===== src/rtl/dcache_ctrl_if.sv =====
// Core, tag, memory and data-unit signals of the data-cache sequencer.
// master = the controller, slave = the surrounding core/tag/memory/array side.
`timescale 1ns/1ps
interface dcache_ctrl_if #(
  parameter int DATAWIDTH  = 32,
  parameter int INDEXWIDTH = 6
);
  logic                  core_req;
  logic                  core_write;
  logic [INDEXWIDTH-1:0] core_index;
  logic [1:0]            core_offset;
  logic [3:0]            core_wstrb;
  logic [DATAWIDTH-1:0]  core_wdata;
  logic                  core_ready;
  logic [DATAWIDTH-1:0]  core_rdata;

  logic                  tag_hit;
  logic                  tag_we;

  logic                  mem_req;
  logic                  mem_write;
  logic [INDEXWIDTH-1:0] mem_index;
  logic [1:0]            mem_offset;
  logic [3:0]            mem_wstrb;
  logic [DATAWIDTH-1:0]  mem_wdata;
  logic                  mem_ready;
  logic [DATAWIDTH-1:0]  mem_rdata;

  logic                  cs_data;
  logic                  oe_data;
  logic [3:0]            web_data;
  logic [3:0]            sel_dataunit_in;
  logic [1:0]            sel_dataunit_out;
  logic [INDEXWIDTH-1:0] addr_index;
  logic [DATAWIDTH-1:0]  dataunit_in;
  logic [DATAWIDTH-1:0]  dataunit_out;

  modport master (
    input  core_req, core_write, core_index, core_offset, core_wstrb, core_wdata,
    output core_ready, core_rdata,
    input  tag_hit,
    output tag_we,
    output mem_req, mem_write, mem_index, mem_offset, mem_wstrb, mem_wdata,
    input  mem_ready, mem_rdata,
    output cs_data, oe_data, web_data, sel_dataunit_in, sel_dataunit_out,
    output addr_index, dataunit_in,
    input  dataunit_out
  );

  modport slave (
    output core_req, core_write, core_index, core_offset, core_wstrb, core_wdata,
    input  core_ready, core_rdata,
    output tag_hit,
    input  tag_we,
    input  mem_req, mem_write, mem_index, mem_offset, mem_wstrb, mem_wdata,
    output mem_ready, mem_rdata,
    input  cs_data, oe_data, web_data, sel_dataunit_in, sel_dataunit_out,
    input  addr_index, dataunit_in,
    output dataunit_out
  );
endinterface


===== src/rtl/dcache_ctrl.sv =====
// Sequencer for the write-through, no-write-allocate data cache: read hit 3 cycles, fill >=6, write = mem_ready+1.
// One request in flight; memory stalls via mem_ready, core_req is only sampled in IDLE.
`timescale 1ns/1ps
module dcache_ctrl #(
  parameter int DATAWIDTH  = 32,
  parameter int INDEXWIDTH = 6
) (
  input  logic          clk,
  input  logic          rst_n,
  dcache_ctrl_if.master bus
);

  typedef enum logic [2:0] {IDLE, LOOKUP, RD, FILL, WRITE, RESP} state_e;

  state_e                state_q, state_d;
  logic                  write_q, write_d;
  logic                  hit_q, hit_d;
  logic                  first_q, first_d;
  logic [INDEXWIDTH-1:0] index_q, index_d;
  logic [1:0]            offset_q, offset_d;
  logic [1:0]            cnt_q, cnt_d;
  logic [3:0]            wstrb_q, wstrb_d;
  logic [DATAWIDTH-1:0]  wdata_q, wdata_d;
  logic [DATAWIDTH-1:0]  rdata_q, rdata_d;

  always_ff @(posedge clk) begin
    if (!rst_n) begin
      state_q  <= IDLE;
      write_q  <= 1'b0;
      hit_q    <= 1'b0;
      first_q  <= 1'b0;
      index_q  <= '0;
      offset_q <= '0;
      cnt_q    <= '0;
      wstrb_q  <= '0;
      wdata_q  <= '0;
      rdata_q  <= '0;
    end else begin
      state_q  <= state_d;
      write_q  <= write_d;
      hit_q    <= hit_d;
      first_q  <= first_d;
      index_q  <= index_d;
      offset_q <= offset_d;
      cnt_q    <= cnt_d;
      wstrb_q  <= wstrb_d;
      wdata_q  <= wdata_d;
      rdata_q  <= rdata_d;
    end
  end

  assign bus.core_rdata = rdata_q;
  assign bus.addr_index = index_q;
  assign bus.mem_index  = index_q;

  // Outputs are forced to their idle values while rst_n is low so a reset
  // landing mid-fill can never complete a beat or install the tag.
  always_comb begin
    state_d  = state_q;
    write_d  = write_q;
    hit_d    = hit_q;
    first_d  = first_q;
    index_d  = index_q;
    offset_d = offset_q;
    cnt_d    = cnt_q;
    wstrb_d  = wstrb_q;
    wdata_d  = wdata_q;
    rdata_d  = rdata_q;

    bus.core_ready       = 1'b0;
    bus.tag_we           = 1'b0;
    bus.mem_req          = 1'b0;
    bus.mem_write        = 1'b0;
    bus.mem_offset       = '0;
    bus.mem_wstrb        = '0;
    bus.mem_wdata        = '0;
    bus.cs_data          = 1'b0;
    bus.oe_data          = 1'b0;
    bus.web_data         = 4'hF;
    bus.sel_dataunit_in  = '0;
    bus.sel_dataunit_out = '0;
    bus.dataunit_in      = '0;

    if (rst_n) begin
      unique case (state_q)
        IDLE: begin
          if (bus.core_req) begin
            write_d  = bus.core_write;
            index_d  = bus.core_index;
            offset_d = bus.core_offset;
            wstrb_d  = bus.core_wstrb;
            wdata_d  = bus.core_wdata;
            state_d  = LOOKUP;
          end
        end
        LOOKUP: begin
          bus.cs_data = 1'b1;
          bus.oe_data = 1'b1;
          if (write_q) begin
            hit_d   = bus.tag_hit;
            first_d = 1'b1;
            state_d = WRITE;
          end else if (bus.tag_hit) begin
            state_d = RD;
          end else begin
            cnt_d   = '0;
            state_d = FILL;
          end
        end
        RD: begin
          bus.sel_dataunit_out = offset_q;
          rdata_d              = bus.dataunit_out;
          state_d              = RESP;
        end
        FILL: begin
          bus.mem_req    = 1'b1;
          bus.mem_offset = cnt_q;
          if (bus.mem_ready) begin
            bus.cs_data         = 1'b1;
            bus.sel_dataunit_in = 4'b0001 << cnt_q;
            bus.web_data        = 4'h0;
            bus.dataunit_in     = bus.mem_rdata;
            if (cnt_q == offset_q) rdata_d = bus.mem_rdata;
            cnt_d = cnt_q + 2'd1;
            if (cnt_q == 2'd3) begin
              bus.tag_we = 1'b1;
              state_d    = RESP;
            end
          end
        end
        WRITE: begin
          bus.mem_req    = 1'b1;
          bus.mem_write  = 1'b1;
          bus.mem_offset = offset_q;
          bus.mem_wstrb  = wstrb_q;
          bus.mem_wdata  = wdata_q;
          first_d        = 1'b0;
          // The array copy is updated once, while memory may stall for longer.
          if (hit_q && first_q) begin
            bus.cs_data         = 1'b1;
            bus.sel_dataunit_in = 4'b0001 << offset_q;
            bus.web_data        = ~wstrb_q;
            bus.dataunit_in     = wdata_q;
          end
          if (bus.mem_ready) state_d = RESP;
        end
        RESP: begin
          bus.core_ready = 1'b1;
          state_d        = IDLE;
        end
        default: state_d = IDLE;
      endcase
    end
  end

endmodule

===== src/flat_wrapper.sv =====
// flat-port wrapper written by rule: the top's interface ports become plain ports
module dcache_ctrl_flat 
#(
  parameter int DATAWIDTH  = 32,
  parameter int INDEXWIDTH = 6
)
  (clk, rst_n, bus_core_req, bus_core_write, bus_core_index, bus_core_offset, bus_core_wstrb, bus_core_wdata, bus_core_ready, bus_core_rdata, bus_tag_hit, bus_tag_we, bus_mem_req, bus_mem_write, bus_mem_index, bus_mem_offset, bus_mem_wstrb, bus_mem_wdata, bus_mem_ready, bus_mem_rdata, bus_cs_data, bus_oe_data, bus_web_data, bus_sel_dataunit_in, bus_sel_dataunit_out, bus_addr_index, bus_dataunit_in, bus_dataunit_out);
  dcache_ctrl_if #(.DATAWIDTH(DATAWIDTH), .INDEXWIDTH(INDEXWIDTH)) bus_i ();
  input  logic clk;
  input  logic rst_n;
  input wire logic [$bits(bus_i.core_req)-1:0] bus_core_req;
  input wire logic [$bits(bus_i.core_write)-1:0] bus_core_write;
  input wire logic [$bits(bus_i.core_index)-1:0] bus_core_index;
  input wire logic [$bits(bus_i.core_offset)-1:0] bus_core_offset;
  input wire logic [$bits(bus_i.core_wstrb)-1:0] bus_core_wstrb;
  input wire logic [$bits(bus_i.core_wdata)-1:0] bus_core_wdata;
  output wire logic [$bits(bus_i.core_ready)-1:0] bus_core_ready;
  output wire logic [$bits(bus_i.core_rdata)-1:0] bus_core_rdata;
  input wire logic [$bits(bus_i.tag_hit)-1:0] bus_tag_hit;
  output wire logic [$bits(bus_i.tag_we)-1:0] bus_tag_we;
  output wire logic [$bits(bus_i.mem_req)-1:0] bus_mem_req;
  output wire logic [$bits(bus_i.mem_write)-1:0] bus_mem_write;
  output wire logic [$bits(bus_i.mem_index)-1:0] bus_mem_index;
  output wire logic [$bits(bus_i.mem_offset)-1:0] bus_mem_offset;
  output wire logic [$bits(bus_i.mem_wstrb)-1:0] bus_mem_wstrb;
  output wire logic [$bits(bus_i.mem_wdata)-1:0] bus_mem_wdata;
  input wire logic [$bits(bus_i.mem_ready)-1:0] bus_mem_ready;
  input wire logic [$bits(bus_i.mem_rdata)-1:0] bus_mem_rdata;
  output wire logic [$bits(bus_i.cs_data)-1:0] bus_cs_data;
  output wire logic [$bits(bus_i.oe_data)-1:0] bus_oe_data;
  output wire logic [$bits(bus_i.web_data)-1:0] bus_web_data;
  output wire logic [$bits(bus_i.sel_dataunit_in)-1:0] bus_sel_dataunit_in;
  output wire logic [$bits(bus_i.sel_dataunit_out)-1:0] bus_sel_dataunit_out;
  output wire logic [$bits(bus_i.addr_index)-1:0] bus_addr_index;
  output wire logic [$bits(bus_i.dataunit_in)-1:0] bus_dataunit_in;
  input wire logic [$bits(bus_i.dataunit_out)-1:0] bus_dataunit_out;
  assign bus_i.core_req = bus_core_req;
  assign bus_i.core_write = bus_core_write;
  assign bus_i.core_index = bus_core_index;
  assign bus_i.core_offset = bus_core_offset;
  assign bus_i.core_wstrb = bus_core_wstrb;
  assign bus_i.core_wdata = bus_core_wdata;
  assign bus_core_ready = bus_i.core_ready;
  assign bus_core_rdata = bus_i.core_rdata;
  assign bus_i.tag_hit = bus_tag_hit;
  assign bus_tag_we = bus_i.tag_we;
  assign bus_mem_req = bus_i.mem_req;
  assign bus_mem_write = bus_i.mem_write;
  assign bus_mem_index = bus_i.mem_index;
  assign bus_mem_offset = bus_i.mem_offset;
  assign bus_mem_wstrb = bus_i.mem_wstrb;
  assign bus_mem_wdata = bus_i.mem_wdata;
  assign bus_i.mem_ready = bus_mem_ready;
  assign bus_i.mem_rdata = bus_mem_rdata;
  assign bus_cs_data = bus_i.cs_data;
  assign bus_oe_data = bus_i.oe_data;
  assign bus_web_data = bus_i.web_data;
  assign bus_sel_dataunit_in = bus_i.sel_dataunit_in;
  assign bus_sel_dataunit_out = bus_i.sel_dataunit_out;
  assign bus_addr_index = bus_i.addr_index;
  assign bus_dataunit_in = bus_i.dataunit_in;
  assign bus_i.dataunit_out = bus_dataunit_out;
  dcache_ctrl #(.DATAWIDTH(DATAWIDTH), .INDEXWIDTH(INDEXWIDTH)) u_core (.clk(clk), .rst_n(rst_n), .bus(bus_i));
endmodule

===== config.mk =====
export PLATFORM = ihp-sg13g2
export DESIGN_NAME = dcache_ctrl_flat
export DESIGN_NICKNAME = d
export VERILOG_FILES = /design/src/rtl/dcache_ctrl_if.sv /design/src/rtl/dcache_ctrl.sv /design/src/flat_wrapper.sv
export SDC_FILE = /design/constraint.sdc
export NUM_CORES = 1
export LEC_CHECK = 0
export BUFFER_PORTS_ARGS = -buffer_cell sg13g2_buf_4
export CORE_MARGIN = 17
export CORE_UTILIZATION = 45
export CTS_CLUSTER_DIAMETER = 60
export DETAILED_ROUTE_END_ITERATION = 10
export PLACE_DENSITY = 0.75
export SLEW_MARGIN = 20
export SYNTH_ARGS = -nofsm -noshare
export SYNTH_HDL_FRONTEND = slang
export SYNTH_SLANG_ARGS = --single-unit

===== constraint.sdc =====
create_clock -name clk -period 2.41 [get_ports clk]
set_input_delay 0.482 -clock clk [delete_from_list [all_inputs] [get_ports clk]]
set_output_delay 0.482 -clock clk [all_outputs]
set_load 0.005 [all_outputs]

===== ihp-sg13g2_excerpts/config.mk =====
# From ihp-sg13g2/config.mk (excerpt)
# A value set with ?= is a default, which the design's own settings replace.
export DONT_USE_CELLS += \
sg13g2_lgcp_1 \
sg13g2_sighold \
sg13g2_slgcp_1 \
sg13g2_dfrbp_2
export IO_PLACER_V ?= Metal2
export IO_PLACER_H ?= Metal3
export CORE_MARGIN ?= 17.5
export PLACE_DENSITY ?= 0.65
export MIN_ROUTING_LAYER    ?= Metal2
export MAX_ROUTING_LAYER    ?= Metal5

===== ihp-sg13g2_excerpts/tech.lef =====
# From ihp-sg13g2/lef/sg13g2_tech.lef (excerpt)
LAYER Metal1
  TYPE ROUTING ;
  DIRECTION HORIZONTAL ;
  PITCH 0.42 ;
  WIDTH 0.16 ;
END Metal1
LAYER Metal2
  TYPE ROUTING ;
  DIRECTION VERTICAL ;
  PITCH 0.48 ;
  WIDTH 0.20 ;
END Metal2
LAYER Metal3
  TYPE ROUTING ;
  DIRECTION HORIZONTAL ;
  PITCH 0.42 ;
  WIDTH 0.20 ;
END Metal3
LAYER Metal4
  TYPE ROUTING ;
  DIRECTION VERTICAL ;
  PITCH 0.48 ;
  WIDTH 0.20 ;
END Metal4
LAYER Metal5
  TYPE ROUTING ;
  DIRECTION HORIZONTAL ;
  PITCH 0.42 ;
  WIDTH 0.20 ;
END Metal5
# From ihp-sg13g2/lef/sg13g2_stdcell.lef (excerpt)
SITE CoreSite
  CLASS CORE ;
  SIZE 0.48 BY 3.78 ;
END CoreSite

===== ihp-sg13g2_excerpts/setRC.tcl =====
# From ihp-sg13g2/setRC.tcl (excerpt)
# kohm/um and pF/um, for estimates until the routed wires are extracted.
set_layer_rc -layer Metal2 -resistance 2.53519E-03 -capacitance 1.69121E-04
set_layer_rc -layer Metal3 -resistance 1.54329E-03 -capacitance 1.82832E-04
set_layer_rc -layer Metal4 -resistance 6.31424E-04 -capacitance 1.66454E-04
set_layer_rc -layer Metal5 -resistance 6.84051E-04 -capacitance 8.57431E-05
set_wire_rc -signal -resistance 2.07259E-03 -capacitance 1.73072E-04
set_wire_rc -clock -resistance 2.48603E-03 -capacitance 1.44812E-04

===== ihp-sg13g2_excerpts/cells.lib =====
/* Excerpt of the cell library that the flow read, with its values unchanged. Cells: for some kinds
   of gate, the type with the most total area after synthesis (run 1). Some cells of the worst setup
   path after synthesis (run 1) are included. Some of that path's arcs have their delay table, with
   only the index points near the path's slews and loads. Other cells, attributes and tables are
   omitted. */
/* ihp-sg13g2/lib/sg13g2_stdcell_typ_1p20V_25C.lib */
library (sg13g2_stdcell_typ_1p20V_25C) {
  delay_model : table_lookup;
  capacitive_load_unit (1,pf);
  leakage_power_unit : "1pW";
  time_unit : "1ns";
  voltage_unit : "1V";
  input_threshold_pct_fall : 50;
  input_threshold_pct_rise : 50;
  nom_temperature : 25;
  nom_voltage : 1.2;
  output_threshold_pct_fall : 50;
  output_threshold_pct_rise : 50;
  slew_lower_threshold_pct_fall : 20;
  slew_lower_threshold_pct_rise : 20;
  slew_upper_threshold_pct_fall : 80;
  slew_upper_threshold_pct_rise : 80;
  operating_conditions (sg13g2_stdcell_typ_1p20V_25C) {
    process : 1;
    temperature : 25;
    voltage : 1.2;
  }
  lu_table_template (TIMING_DELAY_7x7ds1) {
    variable_1 : input_net_transition;
    variable_2 : total_output_net_capacitance;
  }
  cell (sg13g2_and2_1) {
    area : 9.072;
    cell_leakage_power : 137.61;
    pin (X) {
      direction : "output";
      function : "(A*B)";
    }
    pin (A) {
      direction : "input";
      capacitance : 0.00254256;
    }
    pin (B) {
      direction : "input";
      capacitance : 0.00253612;
    }
  }
  cell (sg13g2_and3_2) {
    area : 12.7008;
    pin (X) {
      direction : "output";
      function : "(A*B*C)";
      timing () {
        related_pin : "C";
        timing_sense : positive_unate;
        timing_type : combinational;
        cell_rise (TIMING_DELAY_7x7ds1) {
          index_1 ("0.0186, 0.0966, 0.174");
          index_2 ("0.001, 0.0468");
          values ( \
            "0.125011, 0.213921", \
            "0.155033, 0.24422", \
            "0.177916, 0.268346" \
          );
        }
      }
    }
    pin (A) {
      direction : "input";
      capacitance : 0.00255446;
    }
    pin (B) {
      direction : "input";
      capacitance : 0.00252396;
    }
    pin (C) {
      direction : "input";
      capacitance : 0.00252784;
    }
  }
  cell (sg13g2_buf_2) {
    area : 9.072;
    pin (X) {
      direction : "output";
      function : "A";
      timing () {
        related_pin : "A";
        timing_sense : positive_unate;
        timing_type : combinational;
        cell_rise (TIMING_DELAY_7x7ds1) {
          index_1 ("0.0186, 0.0966");
          index_2 ("0.001, 0.0468");
          values ( \
            "0.0560683, 0.126202", \
            "0.0935084, 0.164723" \
          );
        }
      }
    }
    pin (A) {
      direction : "input";
      capacitance : 0.00261926;
    }
  }
  cell (sg13g2_buf_8) {
    area : 23.5872;
    cell_leakage_power : 692.69;
    pin (X) {
      direction : "output";
      function : "A";
      timing () {
        related_pin : "A";
        timing_sense : positive_unate;
        timing_type : combinational;
        cell_rise (TIMING_DELAY_7x7ds1) {
          index_1 ("0.0186, 0.0966");
          index_2 ("0.001, 0.1872, 0.312");
          values ( \
            "0.0558704, 0.128711, 0.172578", \
            "0.0936785, 0.167695, 0.211413" \
          );
        }
      }
    }
    pin (A) {
      direction : "input";
      capacitance : 0.00856578;
    }
  }
  cell (sg13g2_dfrbpq_1) {
    area : 48.9888;
    cell_leakage_power : 510.516;
    pin (Q) {
      direction : "output";
      function : "IQ";
    }
    pin (CLK) {
      direction : "input";
      capacitance : 0.00276968;
    }
    pin (D) {
      direction : "input";
      capacitance : 0.00141962;
    }
    pin (RESET_B) {
      direction : "input";
      capacitance : 0.00508666;
    }
    ff (IQ,IQN) {
      clear : "RESET_B'";
      clocked_on : "CLK";
      next_state : "D";
    }
  }
  cell (sg13g2_inv_1) {
    area : 5.4432;
    pin (Y) {
      direction : "output";
      function : "!(A)";
      timing () {
        related_pin : "A";
        timing_sense : negative_unate;
        timing_type : combinational;
        cell_fall (TIMING_DELAY_7x7ds1) {
          index_1 ("0.0186, 0.0966, 0.174");
          index_2 ("0.001, 0.0234, 0.039");
          values ( \
            "0.0198838, 0.0721482, 0.106608", \
            "0.0396842, 0.11785, 0.155482", \
            "0.0504068, 0.151895, 0.196172" \
          );
        }
      }
    }
    pin (A) {
      direction : "input";
      capacitance : 0.00286745;
    }
  }
  cell (sg13g2_mux2_1) {
    area : 18.144;
    cell_leakage_power : 246.339;
    pin (X) {
      direction : "output";
      function : "(!S*A0)+(S*A1)";
    }
    pin (A0) {
      direction : "input";
      capacitance : 0.00278055;
    }
    pin (A1) {
      direction : "input";
      capacitance : 0.00288461;
    }
    pin (S) {
      direction : "input";
      capacitance : 0.00505031;
    }
  }
  cell (sg13g2_nand2b_1) {
    area : 9.072;
    pin (Y) {
      direction : "output";
      function : "!(!A_N*B)";
      timing () {
        related_pin : "A_N";
        timing_sense : positive_unate;
        timing_type : combinational;
        cell_rise (TIMING_DELAY_7x7ds1) {
          index_1 ("0.0186, 0.0966, 0.174");
          index_2 ("0.001, 0.0234");
          values ( \
            "0.0520899, 0.117563", \
            "0.0854411, 0.151485", \
            "0.106475, 0.173123" \
          );
        }
      }
    }
    pin (A_N) {
      direction : "input";
      capacitance : 0.00224218;
    }
    pin (B) {
      direction : "input";
      capacitance : 0.00302537;
    }
  }
  cell (sg13g2_nor3_2) {
    area : 16.3296;
    cell_leakage_power : 185.71;
    pin (Y) {
      direction : "output";
      function : "!(A+B+C)";
      timing () {
        related_pin : "A";
        timing_sense : negative_unate;
        timing_type : combinational;
        cell_rise (TIMING_DELAY_7x7ds1) {
          index_1 ("0.0186, 0.0966");
          index_2 ("0.001, 0.0468");
          values ( \
            "0.0698204, 0.274513", \
            "0.0948904, 0.301871" \
          );
        }
      }
    }
    pin (A) {
      direction : "input";
      capacitance : 0.00575969;
    }
    pin (B) {
      direction : "input";
      capacitance : 0.0057518;
    }
    pin (C) {
      direction : "input";
      capacitance : 0.00557185;
    }
  }
}

# Cells and area after synthesis (run 1), for the excerpt's cell types
synth_cells_by_type:
  columns: ["cell_type", "count", "area_um2"]
  rows:
  - ["dfrbpq_1", 84, 4115.1]
  - ["mux2_1", 78, 1415.2]
  - ["and2_1", 88, 798.3]
  - ["nor3_2", 31, 506.2]
  - ["buf_8", 21, 495.3]
  - ["inv_1", 36, 196.0]
  - ["buf_2", 12, 108.9]
  - ["nand2b_1", 3, 27.2]
  - ["and3_2", 1, 12.7]
  - ["types not in the excerpt (22)", 201, 2012.7]
  - ["all cells", 555, 9687.6]

# Slew, load and delay along the worst setup path after synthesis (run 1)
# OpenSTA, ideal clock, no wires.
synth_path_start:
  kind: "input -> output"
  port_arrival_ns: 0.4820
synth_arcs:
  columns: ["cell_type", "arc", "edge_in_out", "input_transition_ns", "output_load_pF", "arc_delay_ns", "t_out_ns"]
  rows:
  - ["buf_2", "A->X", "rise->rise", 0.0000, 0.0164, 0.0707, 0.5527]
  - ["inv_1", "A->Y", "rise->fall", 0.0443, 0.0178, 0.0720, 0.6247]
  - ["nor3_2", "A->Y", "fall->rise", 0.0635, 0.0087, 0.1189, 0.7436]
  - ["buf_8", "A->X", "rise->rise", 0.0928, 0.0475, 0.1103, 0.8540]
  - ["and3_2", "C->X", "rise->rise", 0.0398, 0.0073, 0.1454, 0.9993]
  - ["nand2b_1", "A_N->Y", "rise->rise", 0.0424, 0.0050, 0.0740, 1.0733]
synth_capture:
  t_arrival_ns: 1.0733
  required_ns: 1.9280
  path_slack_ns: 0.8547

==> results of run 1 <==
==> critical path: cells and delay by family (launching register included) <==
kind            cells  cell delay (ns)
simple gates        2             0.45
compound gates      1             0.12
buf+inv             5             0.66
flops               1             0.19
==> cell type report <==
cell class | instances | area, µm² | area share [%]
flip-flops and latches | 84 | 4120 | 28.9
clock inverters | 12 | 65.3 | 0.459
inverters | 38 | 210 | 1.48
repair buffers | 304 | 4000 | 28.1
clock buffers | 17 | 749 | 5.27
tie cells | 84 | 610 | 4.28
multi-input cells | 374 | 4470 | 31.4
==> through the flow <==
step / hold WS [ns] / power, mW / std cells / cell area, µm²
after floorplan: 0.284 / 3.90 / 638 / 10300
after global placement: 0.306 / 4.45 / 884 / 13400
after detailed placement: 0.309 / 4.50 / 884 / 13400
after CTS: 0.318 / 6.00 / 913 / 14200
after global routing: 0.339 / 6.21 / 913 / 14200
final: 0.324 / 5.95 / 913 / 14200
==> synthesized netlist by cell type (2+ instances only) <==
library cell  number  area share [%]
a21oi_1           10            0.94
nor3_2            31             5.2
dfrbpq_1          84              42
a22oi_1           35             3.9
buf_4              8             1.2
nand2_1            8            0.60
buf_8             21             5.1
mux2_1            78              15
inv_1             36             2.0
inv_2              2            0.15
buf_1             16             1.2
nor2_2            33             3.7
xor2_1             2            0.30
and2_1            88             8.2
nand3_1            3            0.28
nand2b_1           3            0.28
or3_1              3            0.39
nand3b_1           4            0.52
nor2_1            14             1.0
nor3_1            38             3.6
buf_2             12             1.1
or2_1              5            0.47
o21ai_1           13             1.2
==> power by group through the flow <==
| stage | clock [mW] | sequential (mW) | combinational [mW] |
|---|---|---|---|
| 3_3_place_gp | 0 | 2.66 | 1.79 |
| 5_1_grt | 1.54 | 2.68 | 1.99 |
| 4_1_cts | 1.49 | 2.65 | 1.85 |
| 2_1_floorplan | 0 | 2.58 | 1.32 |
| 3_5_place_dp | 0 | 2.67 | 1.83 |
| 6_report | 1.47 | 2.64 | 1.83 |
==> state kept, by name (all words and copies together), names as in the netlist <==
| name | cells |
|---|---|
| u_core.bus.core_rdata | 32 |
| u_core.wdata_q | 32 |
| u_core.bus.addr_index | 6 |
| u_core.wstrb_q | 4 |
| u_core.state_q | 3 |
| u_core.cnt_q | 2 |
| u_core.offset_q | 2 |
| u_core.first_q | 1 |
| u_core.hit_q | 1 |
| u_core.write_q | 1 |
==> logic make-up (layout without fill, tap and decap cells) <==
group           after synthesis  count (layout)  share of synthesized area [%]
buf+inv                      96             371                           11.3
flops                        84              84                           42.5
mux                          78              78                           14.6
other cells                   1              84                         0.0749
compound gates               59              59                           6.22
simple gates                235             235                           25.0
xor+xnor                      2               2                          0.300
==> routing by layer <==
layer	vias to the layer above	part of all wire (%)	global-route usage, %
Metal1	2550	-	-
Metal2	2306	58	29.9
Metal3	117	39	15.1
Metal4	0	3.1	0.288
Metal5	-	0	0
==> final timing paths <==
check             cells after the start                        to               from  slack (ns)
setup / recovery                      8       bus_dataunit_in[12]  u_core.state_q[0]        0.24
hold / removal                        2            u_core.first_q     u_core.first_q        0.32
setup reg to reg                      8  u_core.bus.core_rdata[8]  u_core.state_q[2]        0.70
hold reg to reg                       2            u_core.first_q     u_core.first_q        0.32
==> flow_summary.yaml, run 1 <==
synthesis:
  synthesis.instances: 555
  synth_area_mm2: 0.00969
  synth_flop_cell: "dfrbpq_1"
  ys_seq_elements: 84
  yosysSeqAreaShare_pct: 42.5
  ys_types: 31
  yosysWarnings: 1
  syn_area_per_cell_um2: 17.5
clock_tree:
  cts_root_buf: "buf_8"
  cts_setup_buffers: 0
  cts_resized: 0
  postCtsHoldBufs: 0
  cts_buffers: 17
  cts_tree: "built"
  clk_pin_slew_ns: 0.03
  insertion_delay_ns: 0.29
  cts_buffer_depth: 2
  cts.sinks: 84
  htree_levels: 4
detailed_routing:
  vias_per_cell: 5.45
  vias: 4973
  wl_metal2_um: 15500
  drtIter0Drc: 323
  wl_metal3_um: 10400
  metal4_length_um: 816
  wirelength_um: 26700
  firstDrtPassIters: 5
  wl_per_cell_um: 29.3
  ant_nets: 0
  drc_errors: 0
pwr:
  sw_frac_of_total_pct: 24.7
  p_clk_share_pct: 24.7
  p_int_mw: 4.47
  p_seq_share_pct: 44.5
  leakage_nw: 547
  vdd_drop_max_mv: 4.67
  p_switching_mw: 1.47
  power.density_mw_per_mm2: 418
  combPwrFrac_pct: 30.8
final_layout:
  final_common_cell: "buf_4"
  drive_gt1_share_pct: 37.0
  num_antenna_cells: 0
  area_growth_pct: 46.9
  final_cell_mix: "buf_4, and2_1, dfrbpq_1, tiehi, mux2_1"
  fill_cells: 1032
  nNetsFinal: 1017
  finish.utilization_pct: 67.7
timing:
  rsz0062_at_grt: "false"
  drv_fanout: 1
  setup_viol: 0
  worstMarginPinSlew_ns: 0.428
  fin_crit_ns: 2.17
  hold_viol_final: 0
  finalClockSkew_ns: 0.00427
  relSlewSlack_pct: 82.9
  fin_ws_ns: 0.235
  fin_crit_sh_pct: 90.2
  fmax_mhz: 460
  final.setup.tns_ns: 0
  slew_violations: 0
setup_path:
  cp.required_ns: 1.93
  path_cells: "buf_1, nand3b_1, nor3_2, buf_8, buf_1, a22oi_1, inv_1, buf_4"
  critPathSlowestCell: "nor3_2"
  critPathKind: "reg -> out"
  critPathMaxStageDelay_ns: 0.27
  arrival_ns: 1.69
  path_max_fanout: 8
  crit_path_end_kind: "output port"
  cp-start-kind: "flip-flop"
  crit_top_cell: "buf_1"
global_route:
  antenna_found_initial: 0
  grt_pass1_vias: 5219
  grtUsageTotal_pct: 10.9
  grt_max_degree: 17
  grt_pass1_wl_um: 39700
  grt_overflow: 0
floorplan:
  num_rows: 38
  taps: 0
  start_util_pct: 46.1
  die_w_um: 181
  die_area_mm2: 0.0327
  ios: 244
  dieHeight_um: 181
  core_mm2: 0.0210
placed_design:
  hpwlAfterDp_um: 22500
  place_congestion: 0.582
  dp_slack_ns: 0.289
  io_buffers: 243
status:
  status: "complete, but fails checks"
  violations: "max-fanout violations"
flow_run:
  maxCapViolations: 0
worst_hold_path:
  hp-class: "reg -> reg"
No activity file was read; power rests on OpenSTA's default activity.
==> inputs of run 2 (changes only) <==
Settings changed: CTS_BUF_LIST set to sg13g2_buf_8, GPL_TIMING_DRIVEN set to 0.
==> flow_summary.yaml, run 2 (synthesis results as in run 1) <==
clock_tree:
  insertion_delay_ns: 0.24
  cts_setup_buffers: 0
  cts_tree: "built"
  cts.sinks: 84
  cts_buffers: 17
  cts_root_buf: "buf_8"
  htree_levels: 4
  clk_pin_slew_ns: 0.03
  cts_buffer_depth: 2
floorplan:
  dieHeight_um: 181
  taps: 0
  die_w_um: 181
  num_rows: 38
  die_area_mm2: 0.0327
  core_mm2: 0.0210
  ios: 244
  start_util_pct: 46.1
setup_path:
  cp-start-kind: "flip-flop"
  r2r-start: "u_core.state_q[2]"
  crit_path_end_kind: "output port"
  critPathKind: "reg -> out"
  arrival_ns: 1.79
  r2r_end: "u_core.wdata_q[24]"
  path_max_fanout: 8
  cp.required_ns: 1.93
  ff2ff_setup_slack_ns: 0.67
  r2r_cells: 10
detailed_routing:
  drc_errors: 0
  firstDrtPassIters: 4
  wl_per_cell_um: 29.2
  ant_nets: 0
  wirelength_um: 27900
  vias_per_cell: 5.31
  drtIter0Drc: 332
  vias: 5062
timing:
  fmax_mhz: 441
  drv_fanout: 1
  hold_viol_final: 0
  slew_violations: 0
  fin_crit_ns: 2.27
  worstMarginPinSlew_ns: 0.337
  fin_hold_ws_ns: 0.325
  relSlewSlack_pct: 86.6
  setup_viol: 0
  fin_crit_sh_pct: 94.1
  finalClockSkew_ns: 0.0105
  rsz0062_at_grt: "false"
  fin_ws_ns: 0.142
placed_design:
  hpwlAfterDp_um: 23600
  io_buffers: 242
  place_congestion: 0.571
  placedCellCount: 924
  dp_slack_ns: -0.0185
final_layout:
  fill_cells: 999
  num_antenna_cells: 0
  drive_gt1_share_pct: 39.9
  final_cells: 953
  final_cell_mix: "buf_4, and2_1, dfrbpq_1, tiehi, mux2_1"
  nNetsFinal: 1057
  area_growth_pct: 50.9
  final_common_cell: "buf_4"
  multiInputGateArea_mm2: 0.00447
  register_area_mm2: 0.00412
global_route:
  antenna_found_initial: 0
  grt_pass1_wl_um: 41400
  grt_max_degree: 17
  grt_pass1_vias: 5411
  grt_overflow: 0
  grtUsageTotal_pct: 11.5
pwr:
  vdd_drop_max_mv: 4.89
  leakage_nw: 535
  power.density_mw_per_mm2: 387
  fin_total_pwr_mw: 5.65
flow_run:
  maxCapViolations: 0
worst_hold_path:
  min_from: "u_core.hit_q"
  min_path_cells: 2
  hp-class: "reg -> reg"
  hold_end: "u_core.hit_q"
status:
  status: "complete, but fails checks"
  violations: "max-fanout violations"
## run 2: changes by cell type in the layout (fill, tap and decap cells not counted), sizes merged
cell and change:
buf +40
## run 2: area by class of cell
| cell class | instances | area share, % |
|---|---|---|
| Timing Repair Buffer | 286 | 26.4 |
| Clock inverter | 12 | 0.447 |
| Inverter | 38 | 1.44 |
| Buffer | 58 | 6.03 |
| Sequential cell | 84 | 28.1 |
| Clock buffer | 17 | 2.74 |
| Multi-Input combinational cell | 374 | 30.6 |
| Tie cell | 84 | 4.17 |
## run 2: how the worst max path moves through the flow
stage                                         to  slack, ns  depth (start not counted)              start
after CTS                    bus_dataunit_in[17]       0.02                         13  u_core.state_q[2]
after detailed placement     bus_dataunit_in[17]      -0.02                         13  u_core.state_q[2]
final                        bus_dataunit_in[27]       0.14                         13  u_core.state_q[0]
after floorplan           bus_sel_dataunit_in[3]       0.85                          6              rst_n
after global placement         bus_mem_wdata[18]       0.59                          7              rst_n
after global routing         bus_dataunit_in[23]       0.02                         13  u_core.state_q[0]
## run 2: what timing repair did
action / CTS / global route
hold buffers: 0 / 0
resized for setup: 7 / 5
setup endpoints to repair: 34 / 35
## run 2: report_power, final
group	switching (mW)	internal (mW)
logic	0.885	1.23
registers	0.185	2.44
clock network	0.385	0.529
## run 2: metrics by stage
step	TNS [ns]	instance area [µm²]	utilization, %
after floorplan	0	10300	-
after global routing	0	14600	69.5
after detailed placement	-0.0215	14100	67.2
after CTS	0	14600	69.5
after global placement	0	13800	65.6
final	0	14600	69.5
## run 2: per-layer routing
| metal | up-vias | wire length, µm | GRT usage (%) |
|---|---|---|---|
| Metal1 | 2624 | - | - |
| Metal2 | 2335 | 15800 | 30.8 |
| Metal3 | 103 | 11100 | 16.5 |
| Metal4 | 0 | 955 | 0.507 |
| Metal5 | - | 0 | 0 |
## run 2: critical path: stages (launching register included)
cell	delay (ns)
dfrbpq_1	0.18
buf_8	0.08
buf_2	0.11
or2_1	0.12
buf_4	0.08
nor2_2	0.07
and2_1	0.11
buf_8	0.08
buf_2	0.17
buf_8	0.12
buf_1	0.18
a22oi_1	0.11
inv_1	0.05
buf_4	0.09
==> inputs of run 3 (changes only) <==
Settings changed: CORE_UTILIZATION 45 to 55, PLACE_DENSITY 0.75 to 0.89.
==> flow_summary.yaml, run 3 (synthesis results as in run 1) <==
clock_tree:
  htree_levels: 4
  postCtsHoldBufs: 0
  cts_buffer_depth: 2
  insertion_delay_ns: 0.23
  cts.sinks: 84
  cts_setup_buffers: 0
  clk_pin_slew_ns: 0.03
  cts_root_buf: "buf_8"
  cts_tree: "built"
  cts_buffers: 17
setup_path:
  setup.worst_path.start: "u_core.state_q[2]"
  cp.required_ns: 1.93
  r2r_end: "u_core.wdata_q[6]"
  r2r_cells: 10
  arrival_ns: 1.77
  crit_path_end_kind: "output port"
  r2r-start: "u_core.state_q[2]"
  worstPathBufferInverterCount: 10
  path_cells: "buf_16, buf_2, nand3b_1, buf_8, buf_4, nor3_2, buf_8, buf_4, buf_8, buf_2, a22oi_1, inv_1, buf_4"
  critPathKind: "reg -> out"
  critPathMaxStageDelay_ns: 0.20
  critPathSlowestCell: "dfrbpq_1"
  path_max_fanout: 8
  cp-start-kind: "flip-flop"
  ff2ff_setup_slack_ns: 0.70
  critical-path-top-delay-family: "buffers and inverters"
floorplan:
  ios: 244
  num_rows: 34
  core_mm2: 0.0170
  die_area_mm2: 0.0278
  dieHeight_um: 167
  taps: 0
  start_util_pct: 57.1
  die_w_um: 167
global_route:
  metal2_usage_pct: 37.1
  busiest_layer: "Metal2"
  grt_pass1_wl_um: 41600
  metal4_usage_pct: 0.638
  grt_overflow: 0
  grtUsagemetal3_pct: 18.5
  grt_pass1_vias: 5429
  grtUsageTotal_pct: 13.5
  grt_max_degree: 17
  antenna_found_initial: 0
timing:
  drv_fanout: 1
  fin_crit_sh_pct: 93.3
  worstMarginPinSlew_ns: 0.312
  relSlewSlack_pct: 87.6
  fmax_mhz: 445
  slew_violations: 0
  hold_viol_final: 0
  fin_crit_ns: 2.25
  rsz0062_at_grt: "false"
  finalClockSkew_ns: 0.00445
  setup_viol: 0
pwr:
  fin_total_pwr_mw: 5.68
  leakage_nw: 299
  power.density_mw_per_mm2: 388
  vdd_drop_max_mv: 5.12
placed_design:
  place_congestion: 0.578
  hpwlAfterDp_um: 23400
  placed_area_mm2: 0.0141
  io_buffers: 242
detailed_routing:
  drc_errors: 0
  wl_metal2_um: 15600
  firstDrtPassIters: 4
  wl_metal3_um: 10900
  vias: 5272
  wirelength_um: 27900
  vias_per_cell: 5.53
  drtIter0Drc: 257
  wl_per_cell_um: 29.3
  ant_nets: 0
  metal4_length_um: 1330
final_layout:
  area_growth_pct: 50.9
  final_common_cell: "buf_4"
  num_antenna_cells: 0
  final_cell_mix: "buf_4, and2_1, dfrbpq_1, tiehi, mux2_1"
  drive_gt1_share_pct: 39.8
  nNetsFinal: 1057
  design_area_mm2: 0.0146
worst_hold_path:
  hp-class: "reg -> reg"
  hold_end: "u_core.hit_q"
  min_from: "u_core.hit_q"
  min_path_cells: 2
status:
  violations: "max-fanout violations"
  status: "complete, but fails checks"
flow_run:
  maxCapViolations: 0
## run 3: timing repair
item                                    4_1_cts  5_1_grt
resized for setup                             7        4
endpoints found under the setup margin       28       40
pin swaps                                     0        0
## run 3: area by class of cell
class                           instances  area (µm²)
Multi-Input combinational cell        374        4470
Fill cell                             601        2340
Inverter                               38         210
Buffer                                 58         882
Clock inverter                         12        65.3
Clock buffer                           17         401
Tie cell                               84         610
Sequential cell                        84        4120
Timing Repair Buffer                  286        3860
## run 3: report_power, final
group / switching, mW / total (mW) / internal [mW]
registers: 0.178 / 2.62 / 2.44
logic: 0.908 / 2.14 / 1.23
clock network: 0.395 / 0.924 / 0.529
## run 3: worst max-delay path by stage
stage | end | slack [ns] | cells past startpoint
floorplan | bus_sel_dataunit_in[3] | 0.85 | 6
global placement | bus_mem_wdata[17] | 0.63 | 7
detailed placement | bus_dataunit_in[20] | -0.01 | 13
CTS | bus_dataunit_in[20] | 0.05 | 13
global route | bus_dataunit_in[30] | 0.02 | 13
finish | bus_dataunit_in[10] | 0.16 | 13
## run 3: worst min-delay path, cell delays in order (launching register included)
cell and delay [ns]:
dfrbpq_1 0.18, o21ai_1 0.04, a21oi_1 0.06
## run 3: metal layers
metal,vias to the layer above,part of all wire (%)
Metal2,2446,56
Metal4,0,4.8
Metal3,197,39
Metal5,-,0
Metal1,2629,-
## run 3: stage by stage
step           utilization (%)  setup slack, ns  setup TNS [ns]  std cells  hold slack, ns
2_1_floorplan                -            0.855               0        638           0.284
3_3_place_gp              81.4            0.635               0        880           0.303
3_5_place_dp              83.3          -0.0101         -0.0160        924           0.309
4_1_cts                   86.1           0.0462               0        953           0.318
5_1_grt                   86.2           0.0205               0        953           0.324
6_report                  86.2            0.161               0        953           0.316
